### src/rtl/bet_pkg.sv
// bet_pkg: shared definitions for the BET (binary-encoded ternary) interface.
//
// Encoding of one trit in two bits:
//   01 = 0, 11 = 1, 10 = 2, 00 = invalid (read as 1 / 11).
//
// Contents:
//   trit_t                 - two-bit BET trit
//   BET_0/BET_1/BET_2/BET_INV
//   bet_norm(t)            - maps 00 to 11, all other codes unchanged
//   bet_dec(t)             - trit to value 0..2 (invalid reads as 1)
//   bet_enc(v)             - value 0..2 to trit
//   bet_add3(a, b)         - (a + b) mod 3 on values 0..2
//   bet_state_e            - serializer FSM states
package bet_pkg;

    typedef logic [1:0] trit_t;

    localparam trit_t BET_0   = 2'b01;
    localparam trit_t BET_1   = 2'b11;
    localparam trit_t BET_2   = 2'b10;
    localparam trit_t BET_INV = 2'b00;

    typedef enum logic [1:0] {
        IDLE   = 2'd0,
        SETUP  = 2'd1,
        STROBE = 2'd2,
        HOLD   = 2'd3
    } bet_state_e;

    function automatic trit_t bet_norm(input trit_t t);
        return (t == BET_INV) ? BET_1 : t;
    endfunction

    function automatic logic [1:0] bet_dec(input trit_t t);
        case (t)
            BET_0:   return 2'd0;
            BET_2:   return 2'd2;
            default: return 2'd1;
        endcase
    endfunction

    function automatic trit_t bet_enc(input logic [1:0] v);
        case (v)
            2'd0:    return BET_0;
            2'd1:    return BET_1;
            default: return BET_2;
        endcase
    endfunction

    function automatic logic [1:0] bet_add3(input logic [1:0] a, input logic [1:0] b);
        logic [2:0] s;
        s = {1'b0, a} + {1'b0, b};
        return (s >= 3'd3) ? 2'(s - 3'd3) : s[1:0];
    endfunction

endpackage

### src/rtl/bet_mod3_acc.sv
// bet_mod3_acc: combinational mod-3 sum of a word of BET trits.
//
// Each trit is normalised and decoded (01->0, 11->1, 10->2), the values are
// summed modulo 3 and the result is re-encoded as a BET trit. Used by the
// transmit serializer for its check trit and intended for the receive-side
// checker as well, which is why it normalises its own input.
//
// Ports:
//   word_i  in   2*N_TRITS  trit k in bits [2k+1:2k]
//   sum_o   out  2          BET-encoded mod-3 sum
module bet_mod3_acc
    import bet_pkg::*;
#(
    parameter int N_TRITS = 4
) (
    input  logic [2*N_TRITS-1:0] word_i,
    output logic [1:0]           sum_o
);

    logic [1:0] acc;

    always_comb begin
        acc = 2'd0;
        for (int k = 0; k < N_TRITS; k++) begin
            acc = bet_add3(acc, bet_dec(bet_norm(word_i[2*k +: 2])));
        end
    end

    assign sum_o = bet_enc(acc);

endmodule

### src/rtl/bet_trit_serializer.sv
// bet_trit_serializer: transmit side of the BET trit-strobe interface.
//
// Accepts a word of N_TRITS BET trits over a valid/ready handshake and sends
// it one trit per three-cycle slot (SETUP, STROBE, HOLD) so that a ternary
// D-latch sees stable data for one cycle before and after its enable pulse.
//
// Handshake: a word is accepted on a rising edge where in_valid && in_ready.
// in_ready is high only while idle; in_word is sampled only on that edge.
//
// Optional feature (macro BET_SER_CHECK_EN): when defined, one extra slot
// carrying the mod-3 sum of the data trits is sent after the data trits and
// out_last marks that slot. When undefined no check logic is built.
//
// Ports:
//   clk          in   1          clock, rising edge
//   rst_n        in   1          asynchronous active-low reset
//   in_valid     in   1          in_word is valid
//   in_ready     out  1          block can accept a word (idle)
//   in_word      in   2*N_TRITS  trit k in bits [2k+1:2k], trit 0 sent first
//   out_trit     out  2          BET trit to the latch Data input
//   out_en       out  1          latch Enable strobe
//   out_last     out  1          high during the final slot of a word
//   busy         out  1          high whenever not idle
//   dbg_state_o  out  2          current FSM state (bet_state_e) for debug
module bet_trit_serializer
    import bet_pkg::*;
#(
    parameter int N_TRITS = 4
) (
    input  logic                 clk,
    input  logic                 rst_n,
    input  logic                 in_valid,
    output logic                 in_ready,
    input  logic [2*N_TRITS-1:0] in_word,
    output logic [1:0]           out_trit,
    output logic                 out_en,
    output logic                 out_last,
    output logic                 busy,
    output logic [1:0]           dbg_state_o
);

`ifdef BET_SER_CHECK_EN
    localparam int N_SLOTS = N_TRITS + 1;
`else
    localparam int N_SLOTS = N_TRITS;
`endif
    localparam int CW = ($clog2(N_TRITS + 1) < 1) ? 1 : $clog2(N_TRITS + 1);
    localparam int SW = 2 * N_SLOTS;
    localparam logic [CW-1:0] LAST_SLOT = CW'(N_SLOTS - 1);

    bet_state_e    state_q, state_d;
    logic [CW-1:0] slot_q, slot_d;
    // Low two bits always hold the trit of the current slot.
    logic [SW-1:0] shift_q, shift_d;

    logic [1:0]    out_trit_q, out_trit_d;
    logic          out_en_q, out_en_d;
    logic          out_last_q, out_last_d;
    logic          in_ready_q, in_ready_d;
    logic          busy_q, busy_d;

    logic [2*N_TRITS-1:0] norm_word;
    logic [SW-1:0]        load_word;

    always_comb begin
        norm_word = '0;
        for (int k = 0; k < N_TRITS; k++) begin
            norm_word[2*k +: 2] = bet_norm(in_word[2*k +: 2]);
        end
    end

`ifdef BET_SER_CHECK_EN
    logic [1:0] check_trit;

    bet_mod3_acc #(
        .N_TRITS (N_TRITS)
    ) u_mod3_acc (
        .word_i (norm_word),
        .sum_o  (check_trit)
    );

    // The check trit rides as one more slot above the data trits.
    assign load_word = {check_trit, norm_word};
`else
    assign load_word = norm_word;
`endif

    // Next-state logic.
    always_comb begin
        state_d = state_q;
        slot_d  = slot_q;
        shift_d = shift_q;
        case (state_q)
            IDLE: begin
                if (in_valid) begin
                    state_d = SETUP;
                    slot_d  = '0;
                    shift_d = load_word;
                end
            end
            SETUP:  state_d = STROBE;
            STROBE: state_d = HOLD;
            HOLD: begin
                if (slot_q == LAST_SLOT) begin
                    state_d = IDLE;
                end else begin
                    state_d = SETUP;
                    slot_d  = slot_q + CW'(1);
                    shift_d = shift_q >> 2;
                end
            end
            default: state_d = IDLE;
        endcase
    end

    // Outputs are registered: decode them from the state being entered so
    // each registered value lines up with the cycle of that state.
    always_comb begin
        in_ready_d = (state_d == IDLE);
        busy_d     = (state_d != IDLE);
        out_en_d   = (state_d == STROBE);
        out_last_d = (state_d != IDLE) && (slot_d == LAST_SLOT);
        out_trit_d = (state_d == IDLE) ? BET_1 : shift_d[1:0];
    end

    always_ff @(posedge clk or negedge rst_n) begin
        if (!rst_n) begin
            state_q    <= IDLE;
            slot_q     <= '0;
            shift_q    <= '0;
            out_trit_q <= BET_1;
            out_en_q   <= 1'b0;
            out_last_q <= 1'b0;
            in_ready_q <= 1'b1;
            busy_q     <= 1'b0;
        end else begin
            state_q    <= state_d;
            slot_q     <= slot_d;
            shift_q    <= shift_d;
            out_trit_q <= out_trit_d;
            out_en_q   <= out_en_d;
            out_last_q <= out_last_d;
            in_ready_q <= in_ready_d;
            busy_q     <= busy_d;
        end
    end

    assign out_trit    = out_trit_q;
    assign out_en      = out_en_q;
    assign out_last    = out_last_q;
    assign in_ready    = in_ready_q;
    assign busy        = busy_q;
    assign dbg_state_o = state_q;

endmodule
### config.mk
export PLATFORM = asap7
export DESIGN_NAME = bet_trit_serializer
export DESIGN_NICKNAME = d
export VERILOG_FILES = /design/src/rtl/bet_pkg.sv /design/src/rtl/bet_mod3_acc.sv /design/src/rtl/bet_trit_serializer.sv
export SDC_FILE = /design/constraint.sdc
export NUM_CORES = 1
export LEC_CHECK = 0
export ABC_AREA = 1
export ABC_CLOCK_PERIOD_IN_PS = 240
export BUFFER_PORTS_ARGS = -buffer_cell BUFx2_ASAP7_75t_R
export CAP_MARGIN = 20
export CORE_MARGIN = 1
export CORE_UTILIZATION = 55
export CORNER = BC
export DETAILED_ROUTE_END_ITERATION = 8
export PLACE_DENSITY = 0.79
export SLEW_MARGIN = 20
export SYNTH_ARGS = -nofsm -noshare
export SYNTH_HDL_FRONTEND = slang
export SYNTH_SLANG_ARGS = --single-unit
### constraint.sdc
# times in ps, capacitances in fF
create_clock -name clk -period 240 [get_ports clk]
set_clock_uncertainty 5 [all_clocks]
set_input_delay 36 -clock clk [delete_from_list [all_inputs] [get_ports clk]]
set_output_delay 36 -clock clk [all_outputs]
set_load 3 [all_outputs]
==> Yosys cells after proc, flatten, opt, wreduce, memory -nomap -nowiden <==
Index checks and enable logic that the tools add are counted.
{ "word_totals": {"in_bits": 11, "out_inout_bits": 8, "word_cells": 42, "reg_bits": 19} }
{ "op_classes": {"n_addsub": 1, "n_eq_ne": 8, "n_mux": 14, "reduce_logical": 10} }
{ "op_table": {"columns": ["operator", "n"], "rows": [
  ["$mux 8", 2],
  ["$pmux 8 s2", 1],
  ["$logic_not 2->1", 6],
  ["$mux 2", 6],
  ["$pmux 2 s4", 1],
  ["$eq 2x2->1 const B", 3],
  ["$eq 3x2->1 const B", 2],
  ["$mux 3", 2],
  ["$pmux 3 s2", 1],
  ["$ne 2x2->1 const B", 2],
  ["$reduce_bool 2->1", 2],
  ["$add 3x1->3 const B", 1],
  ["$reduce_and 3->1", 1],
  ["$eq 2x1->1 const B", 1],
  ["$logic_and 1x1->1", 1],
  ["$mux 1", 1]
]} }

==> Logic depth before layout (Yosys ltp) <==
Gate-level depths: netlist of the first run.
{ "logic_depth": {"ltp_word": 5, "ltp_mapped": 7, "depth_no_buf": 6} }

==> Worst setup path before layout of the first run <==
No wires, ideal clock.
{ "synth_path": {"path_kind": "register to register", "from": "register state_q[1], in the netlist dbg_state_o[1]", "to": "register out_trit_q[0], in the netlist out_trit[0]", "path_buffers": 0, "setup_time_ps": 15.5, "slack_ps": 61.6, "required_ps": 219.5, "path_stages_with_launch": 6, "t_arrival_ps": 158.0, "path_cell_list": "DFFASRHQNx1 -> NOR2x2 -> INVx1 -> AOI21x1 -> AOI21x1 -> NAND3x1"} }
{ "synth_between": {"elab_chain_len": 4, "word_cells_on_any_way": 9, "classes_between": "eq/ne: 3; mux: 4; reduce/logical: 2"} }
{ "synth_lines": {"columns": ["element", "line", "rtl"], "rows": [
  ["start, declared", "bet_trit_serializer.sv:51", "bet_state_e state_q, state_d;"],
  ["start signal, assigned", "bet_trit_serializer.sv:137", "state_q <= state_d;"],
  ["$eq 2x2->1, or another cell as far along", "bet_trit_serializer.sv:93", "case (state_q)"],
  ["$pmux 2 s4", "bet_trit_serializer.sv:93", null],
  ["$logic_not 2->1", "bet_trit_serializer.sv:123", "out_trit_d = (state_d == IDLE) ? BET_1 : shift_d[1:0];"],
  ["$mux 2 *", "bet_trit_serializer.sv:123", null],
  ["net out_trit_d[0]", "bet_trit_serializer.sv:56", "logic [1:0] out_trit_q, out_trit_d;"],
  ["end signal, assigned", "bet_trit_serializer.sv:140", "out_trit_q <= out_trit_d;"],
  ["end, declared", "bet_trit_serializer.sv:56", null]
]} }
The timed path passes the listed nets; every way through them passes the cells marked *.
A chain may end at the register's enable or synchronous reset.

==> Worst setup path after layout of the first run <==
{ "layout_path": {"from": "register state_q[0], in the netlist dbg_state_o[0]", "to": "register out_trit_q[1], in the netlist out_trit[1]"} }
Same word-level chain as after synthesis.

==> results.md, run 1 <==
- The run finished with clean final reports.
- The sequential power share is 0.375.
- In this run the post-CTS setup repair buffer count came out at 0.
- In this run the critical register-to-register path is launched from dbg_state_o[0].
- The gate count after technology mapping is 104.
- The final standard cell count with taps included and fillers excluded is 179.
- The library cells used most frequently in the layout, excluding fill and tap cells, are 29 x INVx1_ASAP7_75t_R, 21 x BUFx2_ASAP7_75t_R, 19 x DFFASRHQNx1_ASAP7_75t_R, 19 x TIEHIx1_ASAP7_75t_R, 12 x AOI21x1_ASAP7_75t_R.
- Timing would allow up to 5.10 GHz.
- The share of async-settable or async-resettable flops after synthesis is 1.00.
- For this run, the number of Yosys warnings is 1.
- The endpoint type of the worst setup path is a flop.
- The worst slew slack as a fraction of its limit is 0.784.
- The worst-case IR drop observed on VDD is 12.7 mV.
- The net switching fraction of the power is 0.452.
- The number of different library cells used by synthesis comes to 18.
- The die height is 7.16 um.
- The portion of synthesized cell area occupied by the leading cell type is 0.492.
- The ratio of final minimum period to clock period is 0.817.
- The internal power is 0.356 mW.
- The arrival time at the worst endpoint is 212 ps.
- After detailed routing, the average wire length per cell comes to 1.09 um.
- The largest stage delay on the critical path is 71 ps.
- The clock sink total is 19.
- The number of clock buffers inserted by TritonCTS is 3.
- The via-per-instance ratio is 5.07.
- The number of global-route vias before repair is 934.
- In the post-synthesis netlist, the biggest area contributors are DFFASRHQNx1_ASAP7_75t_R 49%, AOI21x1_ASAP7_75t_R 9.6%, INVx1_ASAP7_75t_R 8.7%.
- The number of hold buffers added after CTS was 0.
- The total overflow left after global routing is 0.
- For this configuration, the core starts out at a cell density of 0.587.
- After floorplanning, the core was sized to cover 24.9 um2.
- After legalization and detailed placement, the total HPWL measured 167 um.
- Leaving out fill and tap cells, the most frequent cell in the layout is INVx1_ASAP7_75t_R.
- The final wirelength is 195 um.
- After the first detailed-routing iteration, the DRC count stood at 8.
- The first-pass GRT wire length is 376 um.
- The die covers 51.2 um2.
- The slew at the pin with the worst max-slew slack is 69.0 ps.
- 19 I/O pins were placed.
- The cell repeated most along the worst path is AOI21x1_ASAP7_75t_R.
- Of the total power, combinational logic draws 0.498.
- The sequential fraction of the synthesis area is 0.492.
- TritonCTS built the clock tree.
- The clock latency on the worst-skew pair is 34 ps.
- In the routed design, unresolved DRC markers number 0.
- Setup violations remaining at the end of the flow were counted as 0.
- The total routing usage reported by global routing is 0.0567.
- The largest area contributor in the synthesized netlist is DFFASRHQNx1_ASAP7_75t_R.
- The share of post-route cells with drive strength above 1 is 0.217.
- The remaining antenna violation count after routing is 0.
- The first-pass iteration count of the detailed router is 2.
- Together, buffers and inverters on the worst path number 1.
- Dividing total power by cell area gives a power density of 35900 mW/mm2.
- The number of max-capacitance violations reported is 0.
- At the end of the flow, the number of nets in the layout was 155.
- The die span in x is 7.16 um.
- The largest fanout on the critical path is 6.
- The number of antenna repair diodes is 0.
- The clock passes through at most 2 buffers.
- Compared with the post-synthesis result, the final layout area differs by 23.6%.
- The hold violation total from the final report is 0.
- The cell sitting at the root of the clock tree is a BUFx2_ASAP7_75t_R.
- The post-CTS resize count is 0.
- The cell leakage power is 7.65 nW.
- Synthesis inferred 19 register bits.
- Summed over all failing endpoints, the final setup total negative slack is 0 ps.
- The leading register cell type out of synthesis is DFFASRHQNx1_ASAP7_75t_R.
- The worst setup path is of the reg -> reg kind.
- The final weighted congestion in routability-driven placement is 0.502.
- The count of buffers inserted at the top-level ports is 18.
- Setup repair after global routing left no endpoint under its margin.
- The final critical delay including setup and external delays is 196 ps.
- The share of total power dissipated in the clock network is 0.127.
- The path class of the tightest hold or removal check is in -> async.
- Among cell families on the critical path, the largest total delay comes from flip-flops.
- The data required time of the worst path is 256 ps.
- In this run the worst setup path begins at dbg_state_o[0].
- The number of placed instances with taps included is 175.
- In this run the number of H-tree levels came out at 1.
- The cell area that synthesis handed to floorplanning was 14.6 um2.
- The critical-path cell with the highest stage delay is DFFASRHQNx1_ASAP7_75t_R.
- The pin count of the biggest net entering global routing is 20.
- The critical path goes through NOR2x2 -> INVx1 -> AOI21x1 -> AOI21x1 -> NAND3x1.
- Row generation in the floorplan step produced 18 rows.
- After synthesis, the mean cell area works out to 0.141 um2.
- The clock-pin slew of the registers on the worst-case setup and hold paths is 24 ps.
- For this block, the via count after detailed routing is 908.
- The total count of max-transition violations in the final report was 0.
- The launching element type of the critical path is a flop.
- Summed over all nets, the switching power comes to 0.294 mW.
power by group through the flow:
stage,registers [mW],logic [mW],clock network [mW]
3_5_place_dp,0.248,0.326,0
2_1_floorplan,0.235,0.291,0
3_3_place_gp,0.247,0.322,0
6_report,0.244,0.324,0.0825
4_1_cts,0.245,0.326,0.0830
5_1_grt,0.249,0.342,0.0866
registers in the layout, indices dropped and copies added (netlist names):
signal       cells
in_ready         1
out_last         1
out_en           1
slot_q           3
dbg_state_o      2
busy             1
out_trit         2
shift_q          8
layout make-up:
| type | count | area, um2 |
|---|---|---|
| Clock buffer | 4 | 0.452 |
| Fill cell | 140 | 6.84 |
| Inverter | 30 | 1.33 |
| Multi-Input combinational cell | 53 | 5.92 |
| Sequential cell | 19 | 7.20 |
| Tap cell | 36 | 1.05 |
| Tie cell | 19 | 0.831 |
| Timing Repair Buffer | 18 | 1.31 |
Yosys cell counts (2+ instances only):
cell and number:
AND2x2_ASAP7_75t_R 2, NOR2x1_ASAP7_75t_R 8, AO21x1_ASAP7_75t_R 3, AOI21x1_ASAP7_75t_R 12, NAND3x1_ASAP7_75t_R 3, OAI21x1_ASAP7_75t_R 8
DFFASRHQNx1_ASAP7_75t_R 19, NAND2x1_ASAP7_75t_R 10, INVx1_ASAP7_75t_R 29, NAND2x2_ASAP7_75t_R 2
worst register-to-register path: stages (launching register included):
cell                     delay [ps]
DFFASRHQNx1_ASAP7_75t_R          71
NOR2x2_ASAP7_75t_R               21
INVx1_ASAP7_75t_R                21
AOI21x1_ASAP7_75t_R              32
AOI21x1_ASAP7_75t_R              16
NAND3x1_ASAP7_75t_R              16
per-stage QoR:
stage	util	hold WS (ps)	area (um2)	setup WS, ps	total power, mW
2_1_floorplan	-	5.21	15.4	61.6	0.526
3_3_place_gp	0.708	32.8	17.6	50.6	0.570
3_5_place_dp	0.708	33.0	17.6	48.6	0.574
4_1_cts	0.726	2.11	18.1	44.5	0.654
5_1_grt	0.726	0.694	18.1	36.1	0.678
6_report	0.726	1.38	18.1	43.8	0.650
routing by layer:
layer  vias up  routed length (um)  track usage
M1         368                   -            -
M2         491                  71        0.114
M3          39                  99        0.119
M4          10                  16       0.0207
M5           0                   8       0.0228
M6           0                   0            0
M7           -                   0            0
path summary, 6_finish.rpt:
| path | end | slack (ps) | cells after the start |
|---|---|---|---|
| worst max-delay path | out_trit[1] | 44 | 5 |
| worst min-delay path | shift_q[4] | 1 | 1 |
| worst max register to register | out_trit[1] | 44 | 5 |
| worst min register to register | shift_q[4] | 33 | 1 |
| max in group asynchronous | out_trit[1] | 193 | 1 |
| min in group clk | shift_q[7] | 12 | 3 |
cells by family (layout without fill, tap and decap cells):
logic type	Yosys count	in the layout	share of synthesized area
AND/OR/NAND/NOR	28	28	0.208
AO/OA/AOI/OAI	25	25	0.196
flip-flops	19	19	0.492
other	1	19	0.00299
buffers and inverters	31	52	0.101
(Power assumes the default switching activity.)
==> run 2, diff against run 1 <==
--- a/config.mk
+++ b/config.mk
@@ -6,7 +6,7 @@
 export NUM_CORES = 1
 export LEC_CHECK = 0
 export ABC_AREA = 1
-export ABC_CLOCK_PERIOD_IN_PS = 240
+export ABC_CLOCK_PERIOD_IN_PS = 206
 export BUFFER_PORTS_ARGS = -buffer_cell BUFx2_ASAP7_75t_R
 export CAP_MARGIN = 20
 export CORE_MARGIN = 1
==> constraint.sdc (replaced) <==
# times in ps, capacitances in fF
create_clock -name clk -period 206 [get_ports clk]
set_clock_uncertainty 5 [all_clocks]
set_input_delay 30.9 -clock clk [delete_from_list [all_inputs] [get_ports clk]]
set_output_delay 30.9 -clock clk [all_outputs]
set_load 3 [all_outputs]
==> run 2 against run 1 <==
Effect of this change:
- largest cell class unchanged
- via count fell by 0.99%
- worst setup slack got worse by 32 ps
- sequential share of layout area stayed put
- register-to-register slack lost 32 ps
- sequential power up 16%
- total power rose by 13%
- maximum frequency rose by 0.89%
- flip-flop and latch count unchanged
- cell count rose by 1.1%
- clock power decreased by 20%
- design area is the same
==> results.md, run 2 (same netlist as run 1, synthesis figures left out) <==
- The area added between synthesis and finish is 23.6% (unchanged).
- The final weighted congestion in routability-driven placement came to 0.485 (was 0.502).
- The cell family with the largest share of critical-path delay is flip-flops (unchanged).
- The area inside the core boundary is 24.9 um2 (unchanged).
- The number of fillers in the final layout is 134 (was 140).
- The via-per-instance ratio is 4.97 (was 5.07).
- The number of antenna repair diodes came to 0 (unchanged).
- The number of buffer and inverter stages on the critical path is 1 (unchanged).
- The worst-case clock buffer depth is 2 (unchanged).
- The largest stage delay on the critical path came to 67 ps (was 71 ps).
- The total die area is 51.2 um2 (unchanged).
- The die span in x is 7.16 um (unchanged).
- The register containing the most flip-flops in the final layout is shift_q (unchanged).
- The library cell used as clock root buffer is BUFx2_ASAP7_75t_R (unchanged).
- The overall via count from detail_route is 899 (was 908).
- The initial core utilization was 0.587 (unchanged).
- The share of post-route cells with drive strength above 1 came to 0.228 (was 0.217).
- The total routing usage reported by global routing is 0.0587 (was 0.0567).
- The final wirelength is 208 um (was 195 um).
- The global routing M2 resource utilization is 0.119 (was 0.114).
- The remaining antenna violation count after routing is 0 (unchanged).
- The number of global-route vias before repair was 931 (was 934).
- The cell repeated most along the worst path was AOI21x1_ASAP7_75t_R (unchanged).
- The sequential cell area is 7.20 um2 (unchanged).
- The count of buffers inserted at the top-level ports came to 18 (unchanged).
- The critical setup path kind is reg -> reg (unchanged).
- The total power density per cell area came to 40800 mW/mm2 (was 35900 mW/mm2).
- Leading registers by flop count: shift_q: 8 flops, slot_q: 3 flops (unchanged).
- The global route total overflow is 0 (unchanged).
- The clock-pin slew of the registers on the worst-case setup and hold paths was 23 ps (was 24 ps).
- The worst hold path class was in -> async (unchanged).
- Run status: complete, no violations (unchanged).
- The M3 layer wire length in the routed design was 111 um (was 99 um).
- The boundary pin count came to 19 (unchanged).
- The clock latency on the worst-skew pair is 33 ps (was 34 ps).
- The launching element type of the critical path is a flop (unchanged).
- The M4 capacity usage during global routing is 0.0265 (was 0.0207).
- The number of failing setup endpoints in the final timing report is 0 (unchanged).
- The number of max-capacitance violations reported is 0 (unchanged).
- The slew at the pin with the worst max-slew slack is 63.9 ps (was 69.0 ps).
- The busiest layer in global routing is M3 (unchanged).
- The routing usage on M3 came to 0.121 (was 0.119).
- The worst IR drop on VDD is 15.8 mV (was 12.7 mV).
- The maximum clock frequency is 5.14 GHz (was 5.10 GHz).
- The aggregate negative setup slack was 0 ps (unchanged).
- The critical-path cell with the highest stage delay is DFFASRHQNx1_ASAP7_75t_R (unchanged).
- The first-pass iteration count of the detailed router is 2 (unchanged).
- The flip-flop count of the largest register, all copies and words added came to 8 (unchanged).
- The final critical delay including setup and external delays is 194 ps (was 196 ps).
- The worst slack at placement is 17.0 ps (was 48.6 ps).
- The half-perimeter wire length after detailed placement is 176 um (was 167 um).
- The length of routed wiring on M2 is 72 um (was 71 um).
- The number of standard-cell rows in the floorplan is 18 (unchanged).
- The total setup buffers inserted after CTS is 0 (unchanged).
- The least setup slack across all paths after layout came to 11.6 ps (was 43.8 ps).
- The amount of wire on M4 after detailed routing is 19 um (was 16 um).
- The die height is 7.16 um (unchanged).
- The cell leakage power was 7.57 nW (was 7.65 nW).
- The detailed-route wire length per cell is 1.15 um (was 1.09 um).
- The largest fanout on the critical path came to 6 (unchanged).
- The count of nets after finishing was 157 (was 155).
- The total DRC errors in the routed layout is 0 (unchanged).
- The H-tree depth is 1 (unchanged).
- Most frequent cells in the layout: 29 x INVx1_ASAP7_75t_R, 23 x BUFx2_ASAP7_75t_R, 19 x DFFASRHQNx1_ASAP7_75t_R, 19 x TIEHIx1_ASAP7_75t_R, 12 x AOI21x1_ASAP7_75t_R (was 29 x INVx1_ASAP7_75t_R, 21 x BUFx2_ASAP7_75t_R, 19 x DFFASRHQNx1_ASAP7_75t_R, 19 x TIEHIx1_ASAP7_75t_R, 12 x AOI21x1_ASAP7_75t_R).
- Critical path, cell by cell: NOR2x2 -> INVx1 -> AOI21x1 -> AOI21x1 -> NAND3x1 (unchanged).
- The hold violation total from the final report is 0 (unchanged).
- The count of routing violations after the opening detailed-route iteration came to 7 (was 8).
- The multi-input gate area in the final layout is 5.92 um2 (unchanged).
- The core occupancy in the finished layout came to 0.726 (unchanged).
- The worst slew slack as a fraction of its limit is 0.800 (was 0.784).
- The endpoint type of the worst setup path is a flop (unchanged).
- The first-pass GRT wire length is 388 um (was 376 um).
- The most common cell after layout, fill and taps aside is INVx1_ASAP7_75t_R (unchanged).
- The final hold slack is 7.54 ps (was 1.38 ps).
- The number of clock buffers inserted by TritonCTS is 3 (unchanged).
- The clock sink total is 19 (unchanged).
- Unrepaired setup endpoints after global routing: false (unchanged).
- The pin count of the biggest net entering global routing is 20 (unchanged).
- The total count of max-transition violations in the final report is 0 (unchanged).
- The data required time of the worst path is 220 ps (was 256 ps).
- The arrival time at the worst endpoint was 209 ps (was 212 ps).
- The CTS tree is done (unchanged).
- The ratio of final minimum period to clock period came to 0.944 (was 0.817).
[run 2: changes by cell type in the layout (fill, tap and decap cells not counted)]
cell                before  now
BUFx12_ASAP7_75t_R       1    0
BUFx3_ASAP7_75t_R        0    1
BUFx2_ASAP7_75t_R       21   23
[run 2: through the flow]
| step | total power, mW | area (um2) | cells |
|---|---|---|---|
| 5_1_grt | 0.767 | 18.1 | 181 |
| 3_3_place_gp | 0.671 | 17.7 | 176 |
| 4_1_cts | 0.743 | 18.1 | 181 |
| 3_5_place_dp | 0.678 | 17.7 | 176 |
| 6_report | 0.737 | 18.1 | 181 |
| 2_1_floorplan | 0.613 | 15.4 | 122 |
[run 2: per-layer routing]
layer	vias to the layer above	part of all wire
M4	12	0.091
M6	0	0
M1	371	-
M5	0	0.024
M2	475	0.35
M7	-	0
M3	41	0.53
[run 2: area by class of cell]
class | count | area share
tap | 36 | 0.0580
timing repair buffer | 20 | 0.0814
sequential | 19 | 0.398
multi-input combinational | 53 | 0.327
tie | 19 | 0.0459
inverter | 30 | 0.0733
clock buffer | 4 | 0.0161
[run 2: repair_timing]
item | CTS | global route
hold buffers | 1 | 0
setup endpoints to repair | 0 | 0
hold endpoints to repair | 16 | 0
gates resized for setup | 0 | 0
[run 2: path summary, 6_finish.rpt]
kind / slack [ps] / depth (start not counted) / end / from
setup / recovery: 12 / 5 / out_trit[1] / dbg_state_o[1]
setup reg to reg: 12 / 5 / out_trit[1] / dbg_state_o[1]
max in group asynchronous: 152 / 2 / out_trit[1] / rst_n
hold / removal: 8 / 2 / slot_q[1] / rst_n
hold reg to reg: 33 / 1 / shift_q[5] / shift_q[5]
min in group clk: 8 / 3 / shift_q[7] / in_word[6]
[run 2: power breakdown]
group / internal, mW / leakage, nW / switching [mW] / total, mW
clock network: 0.0260 / 0.174 / 0.0403 / 0.0663
registers: 0.227 / 2.17 / 0.0568 / 0.283
logic: 0.141 / 5.23 / 0.247 / 0.388
total: 0.394 / 7.57 / 0.344 / 0.737
